The PDK used here is ASAP7 with modified .lib files: the timing, capacitance and power values were changed, while the .lef, .gds and wire RC files are unchanged. All results below are for the modified .lib, and differ from what the original PDK gives.

`src/rtl/sdram_arb_pkg.sv`:
```
// Shared types and constants for the SDRAM port arbiter.
// Latency: n/a (definitions only).
// Backpressure: n/a (definitions only).
package sdram_arb_pkg;

  typedef enum logic [1:0] {
    IDLE      = 2'd0,
    ISSUE     = 2'd1,
    WAIT_RESP = 2'd2
  } arb_state_e;

  localparam int DEFAULT_TIMEOUT = 1023;

  // Requester slots as wired in FullSystemTop.
  localparam int PORT_IFETCH = 0;
  localparam int PORT_DATA   = 1;
  localparam int PORT_LOADER = 2;

endpackage

```
`src/rtl/rr_picker.sv`:
```
// Round-robin picker: first valid port after last_grant, wrapping around.
// Latency: purely combinational, zero cycles.
// Backpressure: none; the caller decides whether the pick is consumed.
//
// Ports:
//   valid      - per-port request vector
//   last_grant - index of the most recently served port
//   grant      - chosen index (0 when nothing is valid)
//   any_valid  - at least one port is requesting
module rr_picker #(
  parameter int NUM_PORTS = 3
) (
  input  logic [NUM_PORTS-1:0]         valid,
  input  logic [$clog2(NUM_PORTS)-1:0] last_grant,
  output logic [$clog2(NUM_PORTS)-1:0] grant,
  output logic                         any_valid
);

  localparam int IDX_W = $clog2(NUM_PORTS);

  logic [IDX_W-1:0] cand;

  always_comb begin
    grant     = '0;
    cand      = '0;
    any_valid = |valid;
    // Scan from the farthest candidate back to the nearest so that the
    // nearest valid port after last_grant is the one left in grant.
    for (int i = NUM_PORTS; i >= 1; i--) begin
      cand = IDX_W'((int'(last_grant) + i) % NUM_PORTS);
      if (valid[cand]) begin
        grant = cand;
      end
    end
  end

endmodule

```
`src/rtl/sdram_port_arbiter.sv`:
```
// Shares one SDRAM controller request port among NUM_PORTS requesters, round-robin.
// Latency: accept -> mem_req_valid 1 cycle; mem_resp_valid -> resp_valid 1 cycle.
// Backpressure: one transaction in flight; req_ready only in IDLE, mem_req held until mem_req_ready.
//
// Ports:
//   clock, reset          - system clock, async active-high reset
//   req_*                 - flattened per-port request channel (port i at [i*W +: W])
//   resp_valid/rdata/err  - registered response strobe to the granted port
//   mem_req_*             - latched request to the SDRAM controller
//   mem_resp_*            - completion from the controller (reads and writes)
//   busy                  - a transaction is in progress
module sdram_port_arbiter
  import sdram_arb_pkg::*;
#(
  parameter int NUM_PORTS      = 3,
  parameter int ADDR_W         = 25,
  parameter int DATA_W         = 32,
  parameter int TIMEOUT_CYCLES = DEFAULT_TIMEOUT
) (
  input  logic                              clock,
  input  logic                              reset,
  input  logic [NUM_PORTS-1:0]              req_valid,
  output logic [NUM_PORTS-1:0]              req_ready,
  input  logic [NUM_PORTS*ADDR_W-1:0]       req_addr,
  input  logic [NUM_PORTS*DATA_W-1:0]       req_wdata,
  input  logic [NUM_PORTS*(DATA_W/8)-1:0]   req_wmask,
  input  logic [NUM_PORTS-1:0]              req_we,
  output logic [NUM_PORTS-1:0]              resp_valid,
  output logic [DATA_W-1:0]                 resp_rdata,
  output logic                              resp_err,
  output logic                              mem_req_valid,
  input  logic                              mem_req_ready,
  output logic [ADDR_W-1:0]                 mem_req_addr,
  output logic [DATA_W-1:0]                 mem_req_wdata,
  output logic [DATA_W/8-1:0]               mem_req_wmask,
  output logic                              mem_req_we,
  input  logic                              mem_resp_valid,
  input  logic [DATA_W-1:0]                 mem_resp_rdata,
  output logic                              busy
);

  localparam int IDX_W  = $clog2(NUM_PORTS);
  localparam int CNT_W  = $clog2(TIMEOUT_CYCLES + 1);
  localparam int MASK_W = DATA_W / 8;

  arb_state_e       state;
  logic [IDX_W-1:0] last_grant;
  logic [IDX_W-1:0] grant_q;
  logic [IDX_W-1:0] pick;
  logic             any_valid;
  logic [CNT_W-1:0] wd_cnt;
  logic             accept;
  logic             timeout_hit;

  rr_picker #(
    .NUM_PORTS (NUM_PORTS)
  ) u_picker (
    .valid      (req_valid),
    .last_grant (last_grant),
    .grant      (pick),
    .any_valid  (any_valid)
  );

  assign accept        = (state == IDLE) && any_valid;
  assign timeout_hit   = (wd_cnt == CNT_W'(TIMEOUT_CYCLES - 1));
  assign mem_req_valid = (state == ISSUE);
  assign busy          = (state != IDLE);

  // Grant is combinational from req_valid; it is masked during reset so
  // every output reads zero while reset is held.
  always_comb begin
    req_ready = '0;
    if (accept && !reset) begin
      req_ready[pick] = 1'b1;
    end
  end

  always_ff @(posedge clock or posedge reset) begin
    if (reset) begin
      state         <= IDLE;
      last_grant    <= IDX_W'(NUM_PORTS - 1);
      grant_q       <= '0;
      wd_cnt        <= '0;
      mem_req_addr  <= '0;
      mem_req_wdata <= '0;
      mem_req_wmask <= '0;
      mem_req_we    <= 1'b0;
      resp_valid    <= '0;
      resp_rdata    <= '0;
      resp_err      <= 1'b0;
    end else begin
      resp_valid <= '0;
      resp_err   <= 1'b0;
      case (state)
        IDLE: begin
          if (any_valid) begin
            grant_q       <= pick;
            mem_req_addr  <= req_addr[int'(pick)*ADDR_W +: ADDR_W];
            mem_req_wdata <= req_wdata[int'(pick)*DATA_W +: DATA_W];
            mem_req_wmask <= req_wmask[int'(pick)*MASK_W +: MASK_W];
            mem_req_we    <= req_we[pick];
            state         <= ISSUE;
          end
        end
        ISSUE: begin
          if (mem_req_ready) begin
            wd_cnt <= '0;
            state  <= WAIT_RESP;
          end
        end
        WAIT_RESP: begin
          wd_cnt <= wd_cnt + CNT_W'(1);
          // A real completion wins over the watchdog on the same cycle.
          if (mem_resp_valid || timeout_hit) begin
            resp_valid[grant_q] <= 1'b1;
            resp_rdata          <= mem_resp_valid ? mem_resp_rdata : '0;
            resp_err            <= !mem_resp_valid;
            last_grant          <= grant_q;
            state               <= IDLE;
          end
        end
        default: state <= IDLE;
      endcase
    end
  end

endmodule

```
`config.mk`:
```
export PLATFORM = asap7
export DESIGN_NAME = sdram_port_arbiter
export DESIGN_NICKNAME = d
export VERILOG_FILES = /design/src/rtl/sdram_arb_pkg.sv /design/src/rtl/rr_picker.sv /design/src/rtl/sdram_port_arbiter.sv
export SDC_FILE = /design/constraint.sdc
export NUM_CORES = 1
export LEC_CHECK = 0
export BUFFER_PORTS_ARGS = -buffer_cell BUFx2_ASAP7_75t_R
export CAP_MARGIN = 20
export CORE_MARGIN = 2
export CORE_UTILIZATION = 47
export CORNER = WC
export DETAILED_ROUTE_END_ITERATION = 12
export PLACE_DENSITY = 0.88
export SLEW_MARGIN = 10
export SYNTH_ARGS = -nofsm -noshare
export SYNTH_HDL_FRONTEND = slang
export SYNTH_SLANG_ARGS = --single-unit
export WC_NLDM_LIB_FILES = /design/modified/asap7sc7p5t_AO_RVT_SS_nldm_211120.lib /design/modified/asap7sc7p5t_INVBUF_RVT_SS_nldm_220122.lib /design/modified/asap7sc7p5t_OA_RVT_SS_nldm_211120.lib /design/modified/asap7sc7p5t_SIMPLE_RVT_SS_nldm_211120.lib /design/modified/asap7sc7p5t_SEQ_RVT_SS_nldm_220123.lib
```
`constraint.sdc`:
```
# times in ps, capacitances in fF
create_clock -name clock -period 1045 [get_ports clock]
set_input_delay 156.75 -clock clock [delete_from_list [all_inputs] [get_ports clock]]
set_output_delay 156.75 -clock clock [all_outputs]
set_load 3 [all_outputs]
```
`asap7_excerpts/config.mk`:
```
# Excerpt of asap7/config.mk
# The design's config.mk overrides what is set with ?=.
export DONT_USE_CELLS          = *x1p*_ASAP7* *xp*_ASAP7*
export DONT_USE_CELLS          += SDF* ICG*
export MIN_ROUTING_LAYER       ?= M2
export MIN_CLK_ROUTING_LAYER   ?= M4
export MAX_ROUTING_LAYER       ?= M7
```
`asap7_excerpts/tech.lef`:
```
# Excerpt of asap7/lef/asap7_tech_1x_201209.lef
LAYER M2
  TYPE ROUTING ;
  DIRECTION HORIZONTAL ;
  WIDTH 0.018 ;
  PITCH 0.045 0.036 ;
END M2
LAYER M3
  TYPE ROUTING ;
  DIRECTION VERTICAL ;
  PITCH 0.036 ;
  WIDTH 0.018 ;
END M3
LAYER M4
  TYPE ROUTING ;
  DIRECTION HORIZONTAL ;
  PITCH 0.048 ;
  WIDTH 0.024 ;
END M4
LAYER M5
  TYPE ROUTING ;
  DIRECTION VERTICAL ;
  PITCH 0.048 ;
  WIDTH 0.024 ;
END M5
LAYER M6
  TYPE ROUTING ;
  DIRECTION HORIZONTAL ;
  PITCH 0.064 ;
  WIDTH 0.032 ;
END M6
LAYER M7
  TYPE ROUTING ;
  DIRECTION VERTICAL ;
  PITCH 0.064 ;
  WIDTH 0.032 ;
  TYPE ROUTING ;
  DIRECTION VERTICAL ;
END M7
# Excerpt of asap7/lef/asap7sc7p5t_28_R_1x_220121a.lef
SITE asap7sc7p5t
  CLASS CORE ;
  SIZE 0.054 BY 0.270 ;
END asap7sc7p5t
```
`asap7_excerpts/setRC.tcl`:
```
# Excerpt of asap7/setRC.tcl
# Resistance in kohm and capacitance in fF, per um of wire. Final timing uses extracted values instead.
set_layer_rc -layer M2 -resistance 4.62311E-02 -capacitance 1.84542E-01
set_layer_rc -layer M3 -resistance 3.63251E-02 -capacitance 1.53955E-01
set_layer_rc -layer M4 -resistance 2.03083E-02 -capacitance 1.89434E-01
set_layer_rc -layer M5 -resistance 1.93005E-02 -capacitance 1.71593E-01
set_layer_rc -layer M6 -resistance 1.18619E-02 -capacitance 1.76146E-01
set_layer_rc -layer M7 -resistance 1.25311E-02 -capacitance 1.47030E-01
set_wire_rc -signal -resistance 3.23151E-02 -capacitance 1.73323E-01
set_wire_rc -clock -resistance 5.13971E-02 -capacitance 1.44549E-01
```
`asap7_excerpts/modified/cells.lib`:
```
/* modified .lib: these are not the original PDK's values */
/* Excerpt of the modified library that the flow read. Cells: for some kinds of gate, the type with
   the most instances after synthesis of run 1. Some cells of the worst setup path after layout of
   run 1 are included. Some of that path's arcs have their delay table, with only the index points
   near the path's slews and loads. The other tables are samples, cut to their first index points.
   Units and nominal conditions, the same in each file, are given once. Everything else is left out.
   */
/* /design/modified/asap7sc7p5t_AO_RVT_SS_nldm_211120.lib (modified) */
library (asap7sc7p5t_AO_RVT_SS_nldm_211120) {
  delay_model : table_lookup;
  capacitive_load_unit (1,ff);
  leakage_power_unit : "1pW";
  time_unit : "1ps";
  voltage_unit : "1V";
  input_threshold_pct_fall : 50;
  input_threshold_pct_rise : 50;
  nom_voltage : 0.63;
  output_threshold_pct_fall : 50;
  output_threshold_pct_rise : 50;
  slew_lower_threshold_pct_fall : 10;
  slew_lower_threshold_pct_rise : 10;
  slew_upper_threshold_pct_fall : 90;
  slew_upper_threshold_pct_rise : 90;
  lu_table_template (delay_template_7x7_x1) {
    variable_1 : input_net_transition;
    variable_2 : total_output_net_capacitance;
  }
  cell (AO32x1_ASAP7_75t_R) {
    area : 0.11664;
    leakage_power () {
      value : 1025.7;
    }
    pin (Y) {
      direction : output;
      function : "(A1 * A2 * A3) + (B1 * B2)";
      max_capacitance : 46.08;
      timing () {
        related_pin : "A1";
        timing_sense : positive_unate;
        timing_type : combinational;
        cell_rise (delay_template_7x7_x1) {
          index_1 ("5, 10, 20");
          index_2 ("0.72, 1.44, 2.88");
          values ( \
            "35.0182, 41.3827, 52.5074", \
            "36.4914, 42.8722, 53.9591", \
            "39.8036, 46.1715, 57.275" \
          );
        }
      }
    }
    pin (A1) {
      direction : input;
      capacitance : 0.42028;
    }
    pin (A2) {
      direction : input;
      capacitance : 0.344569;
    }
    pin (A3) {
      direction : input;
      capacitance : 0.388039;
    }
    pin (B1) {
      direction : input;
      capacitance : 0.373853;
    }
    pin (B2) {
      direction : input;
      capacitance : 0.335785;
    }
  }
}
/* /design/modified/asap7sc7p5t_INVBUF_RVT_SS_nldm_220122.lib (modified) */
library (asap7sc7p5t_INVBUF_RVT_SS_nldm_211120) {
  lu_table_template (delay_template_7x7_x1) {
    variable_1 : input_net_transition;
    variable_2 : total_output_net_capacitance;
  }
  cell (BUFx2_ASAP7_75t_R) {
    area : 0.0729;
    leakage_power () {
      value : 829.796;
    }
    pin (Y) {
      direction : output;
      function : "A";
      max_capacitance : 92.16;
      timing () {
        related_pin : "A";
        timing_sense : positive_unate;
        timing_type : combinational;
        cell_rise (delay_template_7x7_x1) {
          index_1 ("40, 80");
          index_2 ("23.04, 46.08");
          values ( \
            "83.687, 141.267", \
            "91.859, 149.435" \
          );
        }
      }
    }
    pin (A) {
      direction : input;
      capacitance : 0.531825;
    }
  }
  cell (INVx1_ASAP7_75t_R) {
    area : 0.04374;
    leakage_power () {
      value : 431.366;
    }
    pin (Y) {
      direction : output;
      function : "!A";
      max_capacitance : 46.08;
      timing () {
        related_pin : "A";
        timing_sense : negative_unate;
        timing_type : combinational;
        cell_rise (delay_template_7x7_x1) {
          index_1 ("5, 10, 20");
          index_2 ("0.72, 1.44, 2.88");
          values ( \
            "11.9232, 17.548, 28.6544", \
            "14.0466, 19.7101, 30.8293", \
            "18.252, 24.0346, 35.1787" \
          );
        }
      }
    }
    pin (A) {
      direction : input;
      capacitance : 0.555615;
    }
  }
}
/* /design/modified/asap7sc7p5t_OA_RVT_SS_nldm_211120.lib (modified) */
library (asap7sc7p5t_OA_RVT_SS_nldm_211120) {
  lu_table_template (delay_template_7x7_x1) {
    variable_1 : input_net_transition;
    variable_2 : total_output_net_capacitance;
  }
  power_lut_template (power_template_7x7_x1) {
    variable_1 : input_transition_time;
    variable_2 : total_output_net_capacitance;
  }
  cell (OA31x2_ASAP7_75t_R) {
    area : 0.2187;
    leakage_power () {
      value : 1442.54;
    }
    pin (Y) {
      direction : output;
      function : "(A1 * B1) + (A2 * B1) + (A3 * B1)";
      max_capacitance : 92.16;
      timing () {
        related_pin : "A1";
        timing_sense : positive_unate;
        timing_type : combinational;
        cell_rise (delay_template_7x7_x1) {
          index_1 ("5, 10");
          index_2 ("1.44, 2.88, 5.76");
          values ( \
            "26.5041, 30.7482, 37.9413", \
            "27.475, 31.7323, 38.9019" \
          );
        }
      }
      internal_power () {
        related_pin : "B1";
        when : "(!A1 * !A2 * A3)";
        rise_power (power_template_7x7_x1) {
          index_1 ("5, 10");
          index_2 ("1.44, 2.88");
          values ( \
            "0.181925, 0.188401", \
            "0.180307, 0.186292" \
          );
        }
      }
    }
    pin (A1) {
      direction : input;
      capacitance : 0.689766;
    }
    pin (A2) {
      direction : input;
      capacitance : 0.693344;
    }
    pin (A3) {
      direction : input;
      capacitance : 0.843436;
    }
    pin (B1) {
      direction : input;
      capacitance : 0.391573;
    }
  }
}
/* /design/modified/asap7sc7p5t_SIMPLE_RVT_SS_nldm_211120.lib (modified) */
library (asap7sc7p5t_SIMPLE_RVT_SS_nldm_211120) {
  lu_table_template (delay_template_7x7_x1) {
    variable_1 : input_net_transition;
    variable_2 : total_output_net_capacitance;
  }
  power_lut_template (power_template_7x7_x1) {
    variable_1 : input_transition_time;
    variable_2 : total_output_net_capacitance;
  }
  cell (AND2x2_ASAP7_75t_R) {
    area : 0.08748;
    leakage_power () {
      value : 1106.65;
    }
    pin (Y) {
      direction : output;
      function : "(A * B)";
      max_capacitance : 92.16;
      timing () {
        related_pin : "B";
        timing_sense : positive_unate;
        timing_type : combinational;
        cell_fall (delay_template_7x7_x1) {
          index_1 ("40, 80, 160");
          index_2 ("11.52, 23.04");
          values ( \
            "78.0249, 110.436", \
            "91.8995, 124.18", \
            "110.902, 143.284" \
          );
        }
      }
      internal_power () {
        related_pin : "B";
        rise_power (power_template_7x7_x1) {
          index_1 ("5, 10");
          index_2 ("1.44, 2.88");
          values ( \
            "0.149956, 0.15649", \
            "0.148122, 0.154223" \
          );
        }
      }
    }
    pin (A) {
      direction : input;
      capacitance : 0.425121;
    }
    pin (B) {
      direction : input;
      capacitance : 0.465869;
    }
  }
  cell (NAND2x1_ASAP7_75t_R) {
    area : 0.08748;
    leakage_power () {
      value : 418.159;
    }
    pin (Y) {
      direction : output;
      function : "(!A) + (!B)";
      max_capacitance : 46.08;
      timing () {
        related_pin : "B";
        timing_sense : negative_unate;
        timing_type : combinational;
        cell_rise (delay_template_7x7_x1) {
          index_1 ("40, 80, 160");
          index_2 ("0.72, 1.44, 2.88");
          values ( \
            "19.8707, 25.2734, 33.7313", \
            "26.4649, 33.8085, 45.2579", \
            "35.4938, 45.6451, 61.5186" \
          );
        }
      }
    }
    pin (A) {
      direction : input;
      capacitance : 1.01739;
    }
    pin (B) {
      direction : input;
      capacitance : 1.01689;
    }
  }
  cell (NOR2x1_ASAP7_75t_R) {
    area : 0.08748;
    leakage_power () {
      value : 879.144;
    }
    pin (Y) {
      direction : output;
      function : "(!A * !B)";
      max_capacitance : 46.08;
      timing () {
        related_pin : "B";
        timing_sense : negative_unate;
        timing_type : combinational;
        cell_fall (delay_template_7x7_x1) {
          index_1 ("10, 20, 40");
          index_2 ("0.72, 1.44, 2.88");
          values ( \
            "11.0303, 14.502, 21.1538", \
            "14.3771, 17.9313, 24.5597", \
            "19.1559, 23.9956, 31.5546" \
          );
        }
      }
    }
    pin (A) {
      direction : input;
      capacitance : 1.06243;
    }
    pin (B) {
      direction : input;
      capacitance : 1.07989;
    }
  }
  cell (OR3x1_ASAP7_75t_R) {
    area : 0.08748;
    leakage_power () {
      value : 480.696;
    }
    pin (Y) {
      direction : output;
      function : "(A) + (B) + (C)";
      max_capacitance : 46.08;
      timing () {
        related_pin : "B";
        timing_sense : positive_unate;
        timing_type : combinational;
        cell_rise (delay_template_7x7_x1) {
          index_1 ("80, 160, 320");
          index_2 ("0.72, 1.44");
          values ( \
            "40.1629, 45.3122", \
            "51.1695, 56.4964", \
            "65.3797, 71.2937" \
          );
        }
      }
    }
    pin (A) {
      direction : input;
      capacitance : 0.466802;
    }
    pin (B) {
      direction : input;
      capacitance : 0.434268;
    }
    pin (C) {
      direction : input;
      capacitance : 0.43471;
    }
  }
  cell (TIEHIx1_ASAP7_75t_R) {
    area : 0.04374;
    leakage_power () {
      value : 0.812534;
    }
    pin (H) {
      direction : output;
      function : "1";
    }
  }
}
/* /design/modified/asap7sc7p5t_SEQ_RVT_SS_nldm_220123.lib (modified) */
library (asap7sc7p5t_SEQ_RVT_SS_nldm_220123) {
  lu_table_template (delay_template_7x7) {
    variable_1 : input_net_transition;
    variable_2 : total_output_net_capacitance;
  }
  power_lut_template (passive_power_template_7x1) {
    variable_1 : input_transition_time;
  }
  cell (DFFASRHQNx1_ASAP7_75t_R) {
    area : 0.37908;
    leakage_power () {
      value : 1721.89;
    }
    pin (QN) {
      direction : output;
      function : "IQN";
      max_capacitance : 46.08;
      timing () {
        related_pin : "CLK";
        timing_sense : non_unate;
        timing_type : rising_edge;
        cell_fall (delay_template_7x7) {
          index_1 ("10, 20");
          index_2 ("2.88, 5.76, 11.52");
          values ( \
            "126.9, 151.543, 190.786", \
            "131.32, 155.974, 195.192" \
          );
        }
      }
    }
    pin (CLK) {
      direction : input;
      capacitance : 0.386244;
      internal_power () {
        when : "(!D * !RESETN * !SETN * !QN)";
        rise_power (passive_power_template_7x1) {
          index_1 ("5, 10, 20");
          values ( \
            "0.34812, 0.345541, 0.341458" \
          );
        }
      }
    }
    pin (D) {
      direction : input;
      capacitance : 0.469752;
    }
    pin (RESETN) {
      direction : input;
      capacitance : 0.626582;
    }
    pin (SETN) {
      direction : input;
      capacitance : 0.913505;
    }
    ff (IQN,IQNN) {
      clear : "!SETN";
      clocked_on : "CLK";
      next_state : "!D";
      preset : "!RESETN";
    }
  }
}
```
# results with the modified .lib
* Use of the excerpt's cells after synthesis of run 1
** Cells by type
- BUFx2 :: number 158, total area 11.518 µm²
- AND2x2 :: number 134, total area 11.722 µm²
- DFFASRHQNx1 :: number 114, total area 43.215 µm²
- INVx1 :: number 113, total area 4.943 µm²
- AO32x1 :: number 96, total area 11.197 µm²
- OA31x2 :: number 62, total area 13.559 µm²
- OR3x1 :: number 9, total area 0.787 µm²
- NAND2x1 :: number 8, total area 0.700 µm²
- NOR2x1 :: number 6, total area 0.525 µm²
- TIEHIx1 :: number 1, total area 0.044 µm²
- other types (18) :: number 208, total area 22.905 µm²
- total :: number 909, total area 121.116 µm²

* Worst setup path after layout of run 1, arc by arc
Extracted parasitics: loads include the wires, and delays are computed at the effective capacitance, not at the whole load.
** Launch
- Path type :: flip-flop to output port
- Clock arrival at the launching flip-flop :: 93.6 ps
** Arc by arc
- DFFASRHQNx1 :: arc CLK to QN, transitions rise to fall, input wire delay 0.0 ps, input slew 14.9 ps, fanout 11, load 6.28 fF, arc delay 157.0 ps, output arrival 250.6 ps
- AND2x2 :: arc B to Y, transitions fall to fall, input wire delay 0.1 ps, input slew 112.5 ps, fanout 23, load 16.12 fF, arc delay 109.7 ps, output arrival 360.4 ps
- NAND2x1 :: arc B to Y, transitions fall to rise, input wire delay 1.4 ps, input slew 110.4 ps, fanout 2, load 1.61 fF, arc delay 39.8 ps, output arrival 401.6 ps
- BUFx2 :: arc A to Y, transitions rise to rise, input wire delay 0.1 ps, input slew 45.9 ps, fanout 65, load 42.83 fF, arc delay 109.9 ps, output arrival 511.5 ps
- OR3x1 :: arc B to Y, transitions rise to rise, input wire delay 11.3 ps, input slew 274.0 ps, fanout 1, load 1.32 fF, arc delay 66.0 ps, output arrival 588.8 ps
- NOR2x1 :: arc B to Y, transitions rise to fall, input wire delay 0.1 ps, input slew 29.8 ps, fanout 1, load 1.22 fF, arc delay 19.6 ps, output arrival 608.5 ps
- BUFx2 :: arc A to Y, transitions fall to fall, input wire delay 0.2 ps, input slew 27.3 ps, fanout 1, load 3.60 fF, arc delay 32.7 ps, output arrival 641.3 ps
** At the end point
- Arrival time :: 641.8 ps
- Data required time :: 888.2 ps
- Slack :: 246.4 ps

# results with the modified .lib
==> reports/metrics.cfg, run 1 <==
[run_status]
status = complete, no violations

[worst_setup_path]
end_kind = output pin
slowest_stage = DFFASRHQNx1
crit_type = reg -> out
cp_max_fo = 65
path_common_cell = BUFx2
worstPathArrival_ps = 642
slowest_delay_ps = 157
cp-start-kind = flop
required_ps = 888
cp_cell_sequence = AND2x2 > NAND2x1 > BUFx2 > OR3x1 > NOR2x1 > BUFx2

[die]
core-area_um2 = 250
die_area_um2 = 402
die_width_um = 20.1
rows = 58
die_y_um = 20.1
initial_utilization = 0.484
pin_count = 328

[global_route]
grt_pass1_vias = 9235
grt_start_max_net_pins = 76
grt_pass1_wl_um = 5400
grt_overflow = 0
globalRouteTotalUtil = 0.106

[synth]
netlist_instances = 909
synth.cell_area_um2 = 121
ys_seq_elements = 114
ys_seq_area_frac = 0.357
syn_avg_cell_area_um2 = 0.133
ys_types = 28
yosysWarningCount = 1

[finish]
antenna_cells = 0
fillers = 1208
drive_gt1_frac = 0.487
seqCellArea_um2 = 43.2
final_cells = 1316
area.growth.synth_to_final_pct = 19.9
finalNetCount = 1416
final_common_cell = BUFx2
final_cell_mix = 335 x BUFx2, 134 x AND2x2, 114 x DFFASRHQNx1, 114 x TIEHIx1, 111 x INVx1
multi_input_area_um2 = 58.3

[sta]
hold_viol_final = 0
fmax_mhz = 1250
slew_headroom = 0.0664
drv_slew = 0
setup-tns-final_ps = 0
layout_min_cycle_time_ps = 799
timing.final.crit_share = 0.764
setup_viol = 0
rsz0062_at_grt = no
finClkSkew_ps = 7.33
max_slew.worst_pin.slew_ps = 299

[place]
portBuffers = 327
place_congestion = 0.570
dp_hpwl_um = 2690
place_inst = 1286

[routing]
topRoutingLayerUsed = M5
initialDrtViolationCount = 395
ant_nets = 0
drtPass1Iterations = 4
routedWlPerCell_um = 2.81
wl_m4_um = 775
postRouteWirelength_um = 3700
drt-m2-wl_um = 1120
post-route-drc-count = 0
dr_total_vias = 10218
viasPerCell = 7.76
wl_m3_um = 1530

[clocking]
postCtsSetupBuffers = 0
htree_levels = 4
ctsResizeCount = 0
cts_tree = done
cts_hold_buf = 0
clk_path_buf_depth = 2
cts_sinks = 114
cts-buffers-inserted = 17
clk_latency_ps = 94
root_buffer = BUFx4
clkSlewWorstSetupHoldPaths_ps = 15

[power_and_ir_drop]
vdd_drop_max_v = 0.00288
power_mw = 0.787
p_leak_nw = 666
p_per_area_mw_per_mm2 = 5410

[job]
cap_viol_max_count = 0

[worst_hold_path]
hold_path.class = in -> reg

-- synthesized netlist by cell type (all sizes together) --
master	n	area [µm²]
OR4	3	0.321
AND3	70	6.12
AND2	134	11.7
TIEHI	1	0.0437
DFFASRHQN	114	43.2
AOI211	2	0.350
INV	114	5.02
AO21	10	0.889
AOI21	5	0.583
OA31	62	13.6
OA211	5	0.583
NOR2	6	0.525
OA21	7	0.714
NAND2	8	0.700
OAI21	5	0.583
BUF	190	14.5
OAI22	1	0.146
OR5	2	0.233
AO32	96	11.2
AO221	62	9.04
OR2	3	0.292
OR3	9	0.787
-- layer usage --
layer	GRT usage	vias up
M1	-	3611
M2	0.220	5356
M3	0.182	1064
M4	0.0765	187
M5	0.0490	0
M6	0	0
M7	0	-
-- worst max-delay path: cells and delay by family, from the launching register on --
| kind | cells | cell delay (ps) |
|---|---|---|
| buf+inv | 2 | 143 |
| flops | 1 | 157 |
| simple gates | 4 | 235 |
-- layout make-up --
cell class                 count  share of cell area
multi-input combinational    490               0.402
sequential                   114               0.297
timing repair buffer         340               0.174
inverter                     114              0.0352
tie                          114              0.0343
clock buffer                  25              0.0324
tap                          116              0.0233
clock inverter                 3             0.00151
-- stage by stage --
step | area (µm²) | setup slack, ps | utilization | hold slack, ps
global route | 145 | 206 | 0.580 | 83.4
CTS | 145 | 232 | 0.578 | 89.5
finish | 145 | 246 | 0.580 | 90.5
floorplan | 126 | 289 | - | 94.9
global placement | 140 | 328 | 0.558 | 103
detailed placement | 140 | 322 | 0.558 | 103
-- final timing paths --
path	cells past startpoint	slack, ps	to	start
hold reg to reg	1	104	grant_q[1]	grant_q[1]
setup / recovery	6	246	req_ready[0]	state[0]
setup reg to reg	6	357	mem_req_addr[14]	last_grant[0]
hold / removal	2	90	resp_rdata[20]	mem_resp_rdata[20]
min in group asynchronous	2	113	resp_rdata[6]	reset
max in group asynchronous	3	709	mem_req_addr[14]	reset
-- state kept, by name, indices dropped and copies added (netlist names), 2 cells and up --
register and count:
grant_q 2, last_grant 2, mem_req_addr 25, mem_req_wdata 32, mem_req_wmask 4, resp_rdata 32, resp_valid 3, state 2
wd_cnt 10
-- kinds of logic (layout without fill, tap and decap cells) --
logic type      after synthesis  after routing  synth area share
flops                       114            114             0.357
compound gates              255            255             0.311
simple gates                235            235             0.171
buf+inv                     304            482             0.161
other cells                   1            114          0.000361
-- where the power goes --
part / internal [mW] / switching [mW]
registers: 0.261 / 0.0157
clock network: 0.0860 / 0.0387
logic: 0.190 / 0.195
(Power assumes the default switching activity.)
==> run 2: changes to the inputs <==
--- a/config.mk
+++ b/config.mk
@@ -5,6 +5,7 @@
 export SDC_FILE = /design/constraint.sdc
 export NUM_CORES = 1
 export LEC_CHECK = 0
+export ABC_AREA = 1
 export BUFFER_PORTS_ARGS = -buffer_cell BUFx2_ASAP7_75t_R
 export CAP_MARGIN = 20
 export CORE_MARGIN = 2
==> constraint.sdc (replaced) <==
# times in ps, capacitances in fF
create_clock -name clock -period 700 [get_ports clock]
set_input_delay 105 -clock clock [delete_from_list [all_inputs] [get_ports clock]]
set_output_delay 105 -clock clock [all_outputs]
set_load 3 [all_outputs]
# results with the modified .lib
==> run 2 against run 1 <==
Against the previous run: via count down 2.2%; clock-buffer cell count down 4; sequential power up 52%.
==> reports/metrics.cfg, run 2 <==
[synth]
synthTopCellsByArea = DFFASRHQNx1 36%, OAI21x1 23%, INVx1 12%, NAND2x1 10%, OA211x2 6.0%
async_flop_share = 1.00  ; unchanged
yosys-top-cells-count = 326 x INVx1, 233 x OAI21x1, 141 x NAND2x1, 114 x DFFASRHQNx1, 62 x OA211x2
netlist_instances = 1039  ; +14%
yosysWarningCount = 1  ; unchanged
syn_avg_cell_area_um2 = 0.116  ; -13%
synth.cell_area_um2 = 120  ; -0.76%
synth_ff_type = DFFASRHQNx1
yosysMostFrequentCell = INVx1
synth_top_cell_area_share = 0.360  ; +0.00273
ys_seq_area_frac = 0.360  ; +0.00273
yosys.area.top_type = DFFASRHQNx1
ys_types = 28  ; unchanged
ys_seq_elements = 114  ; unchanged

[clocking]
postCtsSetupBuffers = 0  ; unchanged
clkSlewWorstSetupHoldPaths_ps = 17  ; +2 ps
htree_levels = 4  ; unchanged
root_buffer = BUFx4
clk_path_buf_depth = 2  ; unchanged
cts_tree = done
clk_latency_ps = 93  ; about the same
ctsResizeCount = 0  ; unchanged
cts-buffers-inserted = 17  ; unchanged
cts_hold_buf = 0  ; unchanged
cts_sinks = 114  ; unchanged

[sta]
timing.final.crit_share = 0.853
layout_min_cycle_time_ps = 597
layout_setup_ws_ps = 103  ; -143 ps
hold_viol_final = 0  ; unchanged
rsz0062_at_grt = no
max_slew.worst_pin.slew_ps = 275  ; -23.2 ps
slew_headroom = 0.139  ; +0.0726
drv_slew = 0  ; unchanged
setup_viol = 0  ; unchanged
finClkSkew_ps = 6.25  ; -1.08 ps
fmax_mhz = 1680
setup-tns-final_ps = 0  ; unchanged

[die]
die_y_um = 20.0  ; -0.30%
core-area_um2 = 249  ; -0.34%
die_area_um2 = 400  ; -0.61%
rows = 58  ; unchanged
pin_count = 328  ; unchanged
die_width_um = 20.0  ; -0.30%
initial_utilization = 0.482  ; -0.00204

[finish]
reg_top3 = mem_req_wdata: 32 flops, resp_rdata: 32 flops, mem_req_addr: 25 flops
final_common_cell = BUFx2
area.growth.synth_to_final_pct = 27.9
final_cell_mix = 335 x BUFx2, 325 x INVx1, 233 x OAI21x1
finalNetCount = 1676  ; +18%
antenna_cells = 0  ; unchanged
drive_gt1_frac = 0.322  ; -0.165

[global_route]
grt_overflow = 0  ; unchanged
grt_pass1_vias = 9305  ; +0.76%
globalRouteTotalUtil = 0.0992  ; -0.00651
grt_start_max_net_pins = 67  ; -12%
grt_pass1_wl_um = 5110  ; -5.3%

[worst_setup_path]
cp-start-kind = flop
endpoint = req_ready[2]
regToRegStartpoint = state[0]
required_ps = 595  ; -293 ps
r2r.worst_path.cells = 9  ; +3
crit_start = last_grant[0]
slowest_stage = DFFASRHQNx1
crit_family = flip-flops
end_kind = output pin
r2r_slack_ps = 178  ; -179 ps
crit_type = reg -> out
cp_max_fo = 21  ; -68%
slowest_delay_ps = 148  ; -9 ps
rr_endpoint = mem_req_wdata[7]
cp_cell_sequence = NAND2x2 > INVx2 > OAI21x1 > NOR2x2 > INVx4 > NOR2x1 > BUFx2
worstPathArrival_ps = 492  ; -150 ps
cp_num_buf_inv = 3  ; +1
cp.depth = 7  ; +1

[worst_hold_path]
hold_path.class = in -> reg

[routing]
viasPerCell = 6.33  ; -19%
postRouteWirelength_um = 3350  ; -9.5%
ant_nets = 0  ; unchanged
routedWlPerCell_um = 2.12  ; -25%
dr_total_vias = 9998  ; -2.2%
post-route-drc-count = 0  ; unchanged
drtPass1Iterations = 4  ; unchanged
initialDrtViolationCount = 242  ; -39%

[job]
cap_viol_max_count = 0  ; unchanged

[run_status]
status = complete, no violations

[power_and_ir_drop]
p_leak_nw = 757  ; +14%
power_mw = 1.29  ; +64%
vdd_drop_max_v = 0.00324  ; +13%
p_per_area_mw_per_mm2 = 8410  ; +55%

[place]
dp_hpwl_um = 2590  ; -3.8%
place_congestion = 0.551  ; -3.3%
dpl_worst_slack_ps = 195  ; -127 ps
portBuffers = 327  ; unchanged

-- run 2: how the worst min path moves through the flow --
| stage | from | end | slack, ps | cells past startpoint |
|---|---|---|---|---|
| 5_1_grt | mem_resp_valid | resp_err | 16 | 2 |
| 3_3_place_gp | resp_rdata[25] | resp_rdata[25] | 85 | 1 |
| 6_report | mem_resp_valid | resp_err | 21 | 2 |
| 3_5_place_dp | resp_rdata[6] | resp_rdata[6] | 86 | 1 |
| 4_1_cts | mem_resp_valid | resp_err | 20 | 2 |
| 2_1_floorplan | resp_rdata[10] | resp_rdata[10] | 83 | 1 |
-- run 2: final cells by class --
cell class	count	area (µm²)
Multi-Input combinational cell	521	55.4
Tap cell	116	3.38
Sequential cell	114	43.2
Inverter	342	15.4
Tie cell	114	4.99
Fill cell	1342	95.8
Timing Repair Buffer	341	25.2
Clock inverter	11	1.55
Clock buffer	21	4.56
-- run 2: report_power, final --
group	total (mW)	switching (mW)	internal (mW)
Clock	0.211	0.0723	0.139
Sequential	0.421	0.0322	0.389
Combinational	0.660	0.371	0.288
-- run 2: routing by layer --
layer | share of wire | routed length, µm | GRT usage
M3 | 0.44 | 1460 | 0.179
M7 | 0 | 0 | 0
M2 | 0.32 | 1070 | 0.210
M4 | 0.16 | 529 | 0.0521
M5 | 0.086 | 288 | 0.0500
M6 | 0 | 0 | 0
-- run 2: cells by family (layout without fill, tap and decap cells) --
group / Yosys count / count (layout) / synth area share
buf+inv: 403 / 715 / 0.179
compound gates: 310 / 310 / 0.300
simple gates: 209 / 209 / 0.158
flops: 114 / 114 / 0.360
xor+xnor: 2 / 2 / 0.00267
other cells: 1 / 114 / 0.000364
-- run 2: metrics by stage --
step	area, µm²	hold slack (ps)	std cells	util
after floorplan	125	83.5	1152	-
after global placement	148	85.3	1548	0.592
final	154	21.1	1580	0.616
after global routing	154	16.0	1580	0.616
after detailed placement	148	86.0	1548	0.592
after CTS	154	20.1	1580	0.616
==> run 3: changes to the inputs <==
--- a/config.mk
+++ b/config.mk
@@ -12,7 +12,7 @@
 export CORE_UTILIZATION = 47
 export CORNER = WC
 export DETAILED_ROUTE_END_ITERATION = 12
-export PLACE_DENSITY = 0.88
+export PLACE_DENSITY_LB_ADDON = 0.05
 export SLEW_MARGIN = 10
 export SYNTH_ARGS = -nofsm -noshare
 export SYNTH_HDL_FRONTEND = slang
# results with the modified .lib
==> run 3 against run 2 <==
Against the previous run: final area is 0.26% lower; utilization is 0.16 points lower; register-to-register slack gained 12 ps; fmax is 9.6% higher; combinational power about the same; worst setup slack improved by 52 ps.
==> reports/metrics.cfg, run 3 (synthesis gave the netlist of run 2 again) <==
[worst_hold_path]
hp-start = mem_resp_valid
min_path_cells = 2  ; unchanged
hold_path.class = in -> reg
holdPathEnd = resp_err

[clocking]
cts_tree = done
clkSlewWorstSetupHoldPaths_ps = 17  ; about the same
ctsResizeCount = 0  ; unchanged
clk_path_buf_depth = 2  ; unchanged
cts-buffers-inserted = 17  ; unchanged
clk_latency_ps = 94  ; about the same
cts_sinks = 114  ; unchanged
postCtsSetupBuffers = 0  ; unchanged
root_buffer = BUFx4
cts_hold_buf = 0  ; unchanged
htree_levels = 4  ; unchanged

[worst_setup_path]
r2r_slack_ps = 190  ; +12 ps
worstPathArrival_ps = 440  ; -52 ps
regToRegStartpoint = last_grant[1]
crit_start = last_grant[1]
cp-start-kind = flop
required_ps = 595  ; about the same
crit_type = reg -> out
end_kind = output pin
cp_max_fo = 7  ; -67%
rr_endpoint = mem_req_wdata[19]
r2r.worst_path.cells = 9  ; unchanged

[finish]
reg_top3 = mem_req_wdata: 32 flops, resp_rdata: 32 flops, mem_req_addr: 25 flops
area.growth.synth_to_final_pct = 27.5
final_cell_mix = 335 x BUFx2, 325 x INVx1, 233 x OAI21x1
antenna_cells = 0  ; unchanged
finalNetCount = 1677  ; +0.060%
drive_gt1_frac = 0.322  ; +0.000463
final_cells = 1581  ; +0.063%
final_common_cell = BUFx2
fillers = 1547  ; +15%

[routing]
routedWlPerCell_um = 2.07  ; -2.2%
dr_total_vias = 9707  ; -2.9%
postRouteWirelength_um = 3280  ; -2.1%
viasPerCell = 6.14  ; -3.0%
ant_nets = 0  ; unchanged
post-route-drc-count = 0  ; unchanged
drtPass1Iterations = 3  ; -1
initialDrtViolationCount = 140  ; -42%

[die]
core-area_um2 = 249  ; unchanged
die_width_um = 20.0  ; unchanged
die_area_um2 = 400  ; unchanged
rows = 58  ; unchanged
pin_count = 328  ; unchanged
initial_utilization = 0.482  ; unchanged
die_y_um = 20.0  ; unchanged

[sta]
drv_slew = 0  ; unchanged
setup-tns-final_ps = 0  ; unchanged
hold_viol_final = 0  ; unchanged
fmax_mhz = 1840  ; +9.6%
finClkSkew_ps = 6.69  ; +0.437 ps
max_slew.worst_pin.slew_ps = 270  ; -5.38 ps
slew_headroom = 0.156  ; +0.0168
layout_min_cycle_time_ps = 545  ; -52.1 ps
timing.final.crit_share = 0.778  ; -0.0745
rsz0062_at_grt = no
setup_viol = 0  ; unchanged

[place]
dp_hpwl_um = 2510  ; -3.0%
place_congestion = 0.547  ; -0.64%
place_inst = 1549  ; +0.065%
portBuffers = 327  ; unchanged

[global_route]
grt_overflow = 0  ; unchanged
grt_pass1_vias = 9038  ; -2.9%
globalRouteTotalUtil = 0.0981  ; -0.00105
grt_start_max_net_pins = 77  ; +15%
grt_pass1_wl_um = 5010  ; -2.0%

[job]
cap_viol_max_count = 0  ; unchanged

[power_and_ir_drop]
p_leak_nw = 757  ; about the same
p_per_area_mw_per_mm2 = 8390  ; -0.25%
vdd_drop_max_v = 0.00305  ; -5.9%
power_mw = 1.29  ; -0.50%

[run_status]
status = complete, no violations

## run 3: changes by cell type in the layout (fill, tap and decap cells not counted), sizes merged
cell and delta:
INV +3, CKINVDC -2
## run 3: per-stage QoR
stage | cell area, µm² | hold WS [ps] | worst slack, ps | util
2_1_floorplan | 125 | 83.5 | 88.5 | -
3_3_place_gp | 148 | 85.5 | 219 | 0.592
3_5_place_dp | 148 | 86.0 | 217 | 0.592
4_1_cts | 153 | 17.8 | 150 | 0.615
5_1_grt | 153 | 13.8 | 131 | 0.615
6_report | 153 | 20.0 | 155 | 0.615
## run 3: how the worst max path moves through the flow
stage                              endpoint  depth (start not counted)
final                          req_ready[1]                          8
after global routing           req_ready[1]                          8
after floorplan                req_ready[2]                          3
after CTS                      req_ready[1]                          8
after global placement    mem_req_wdata[19]                          9
after detailed placement   mem_req_addr[22]                          9
## run 3: final cells by class
cell class                      count  area [µm²]  share of cell area
Clock buffer                       20        4.42              0.0288
Clock inverter                     12        1.21             0.00789
Multi-Input combinational cell    521        55.4               0.361
Sequential cell                   114        43.2               0.282
Tap cell                          116        3.38              0.0221
Timing Repair Buffer              342        25.3               0.165
Tie cell                          114        4.99              0.0325
Inverter                          342        15.4               0.100
## run 3: report_power, final
group	switching [mW]	internal [mW]	total, mW
logic	0.368	0.291	0.659
registers	0.0312	0.389	0.420
clock network	0.0711	0.136	0.207
total	0.470	0.816	1.29
## run 3: worst max-delay path, stage by stage, from the launching register on
cell and delay [ps]:
DFFASRHQNx1 124, INVx3 44, OAI21x1 20, INVx1 31, NAND2x2 20, OAI21x1 31, NAND3x1 25, INVx1 20
BUFx2 30
## run 3: routing by layer
metal,part of all wire,up-vias,global-route usage,wire length (µm)
M6,0,0,0,0
M7,0,-,0,0
M4,0.11,236,0.0468,374
M3,0.42,634,0.173,1390
M2,0.35,4986,0.203,1140
M5,0.11,0,0.0652,370
M1,-,3851,-,-
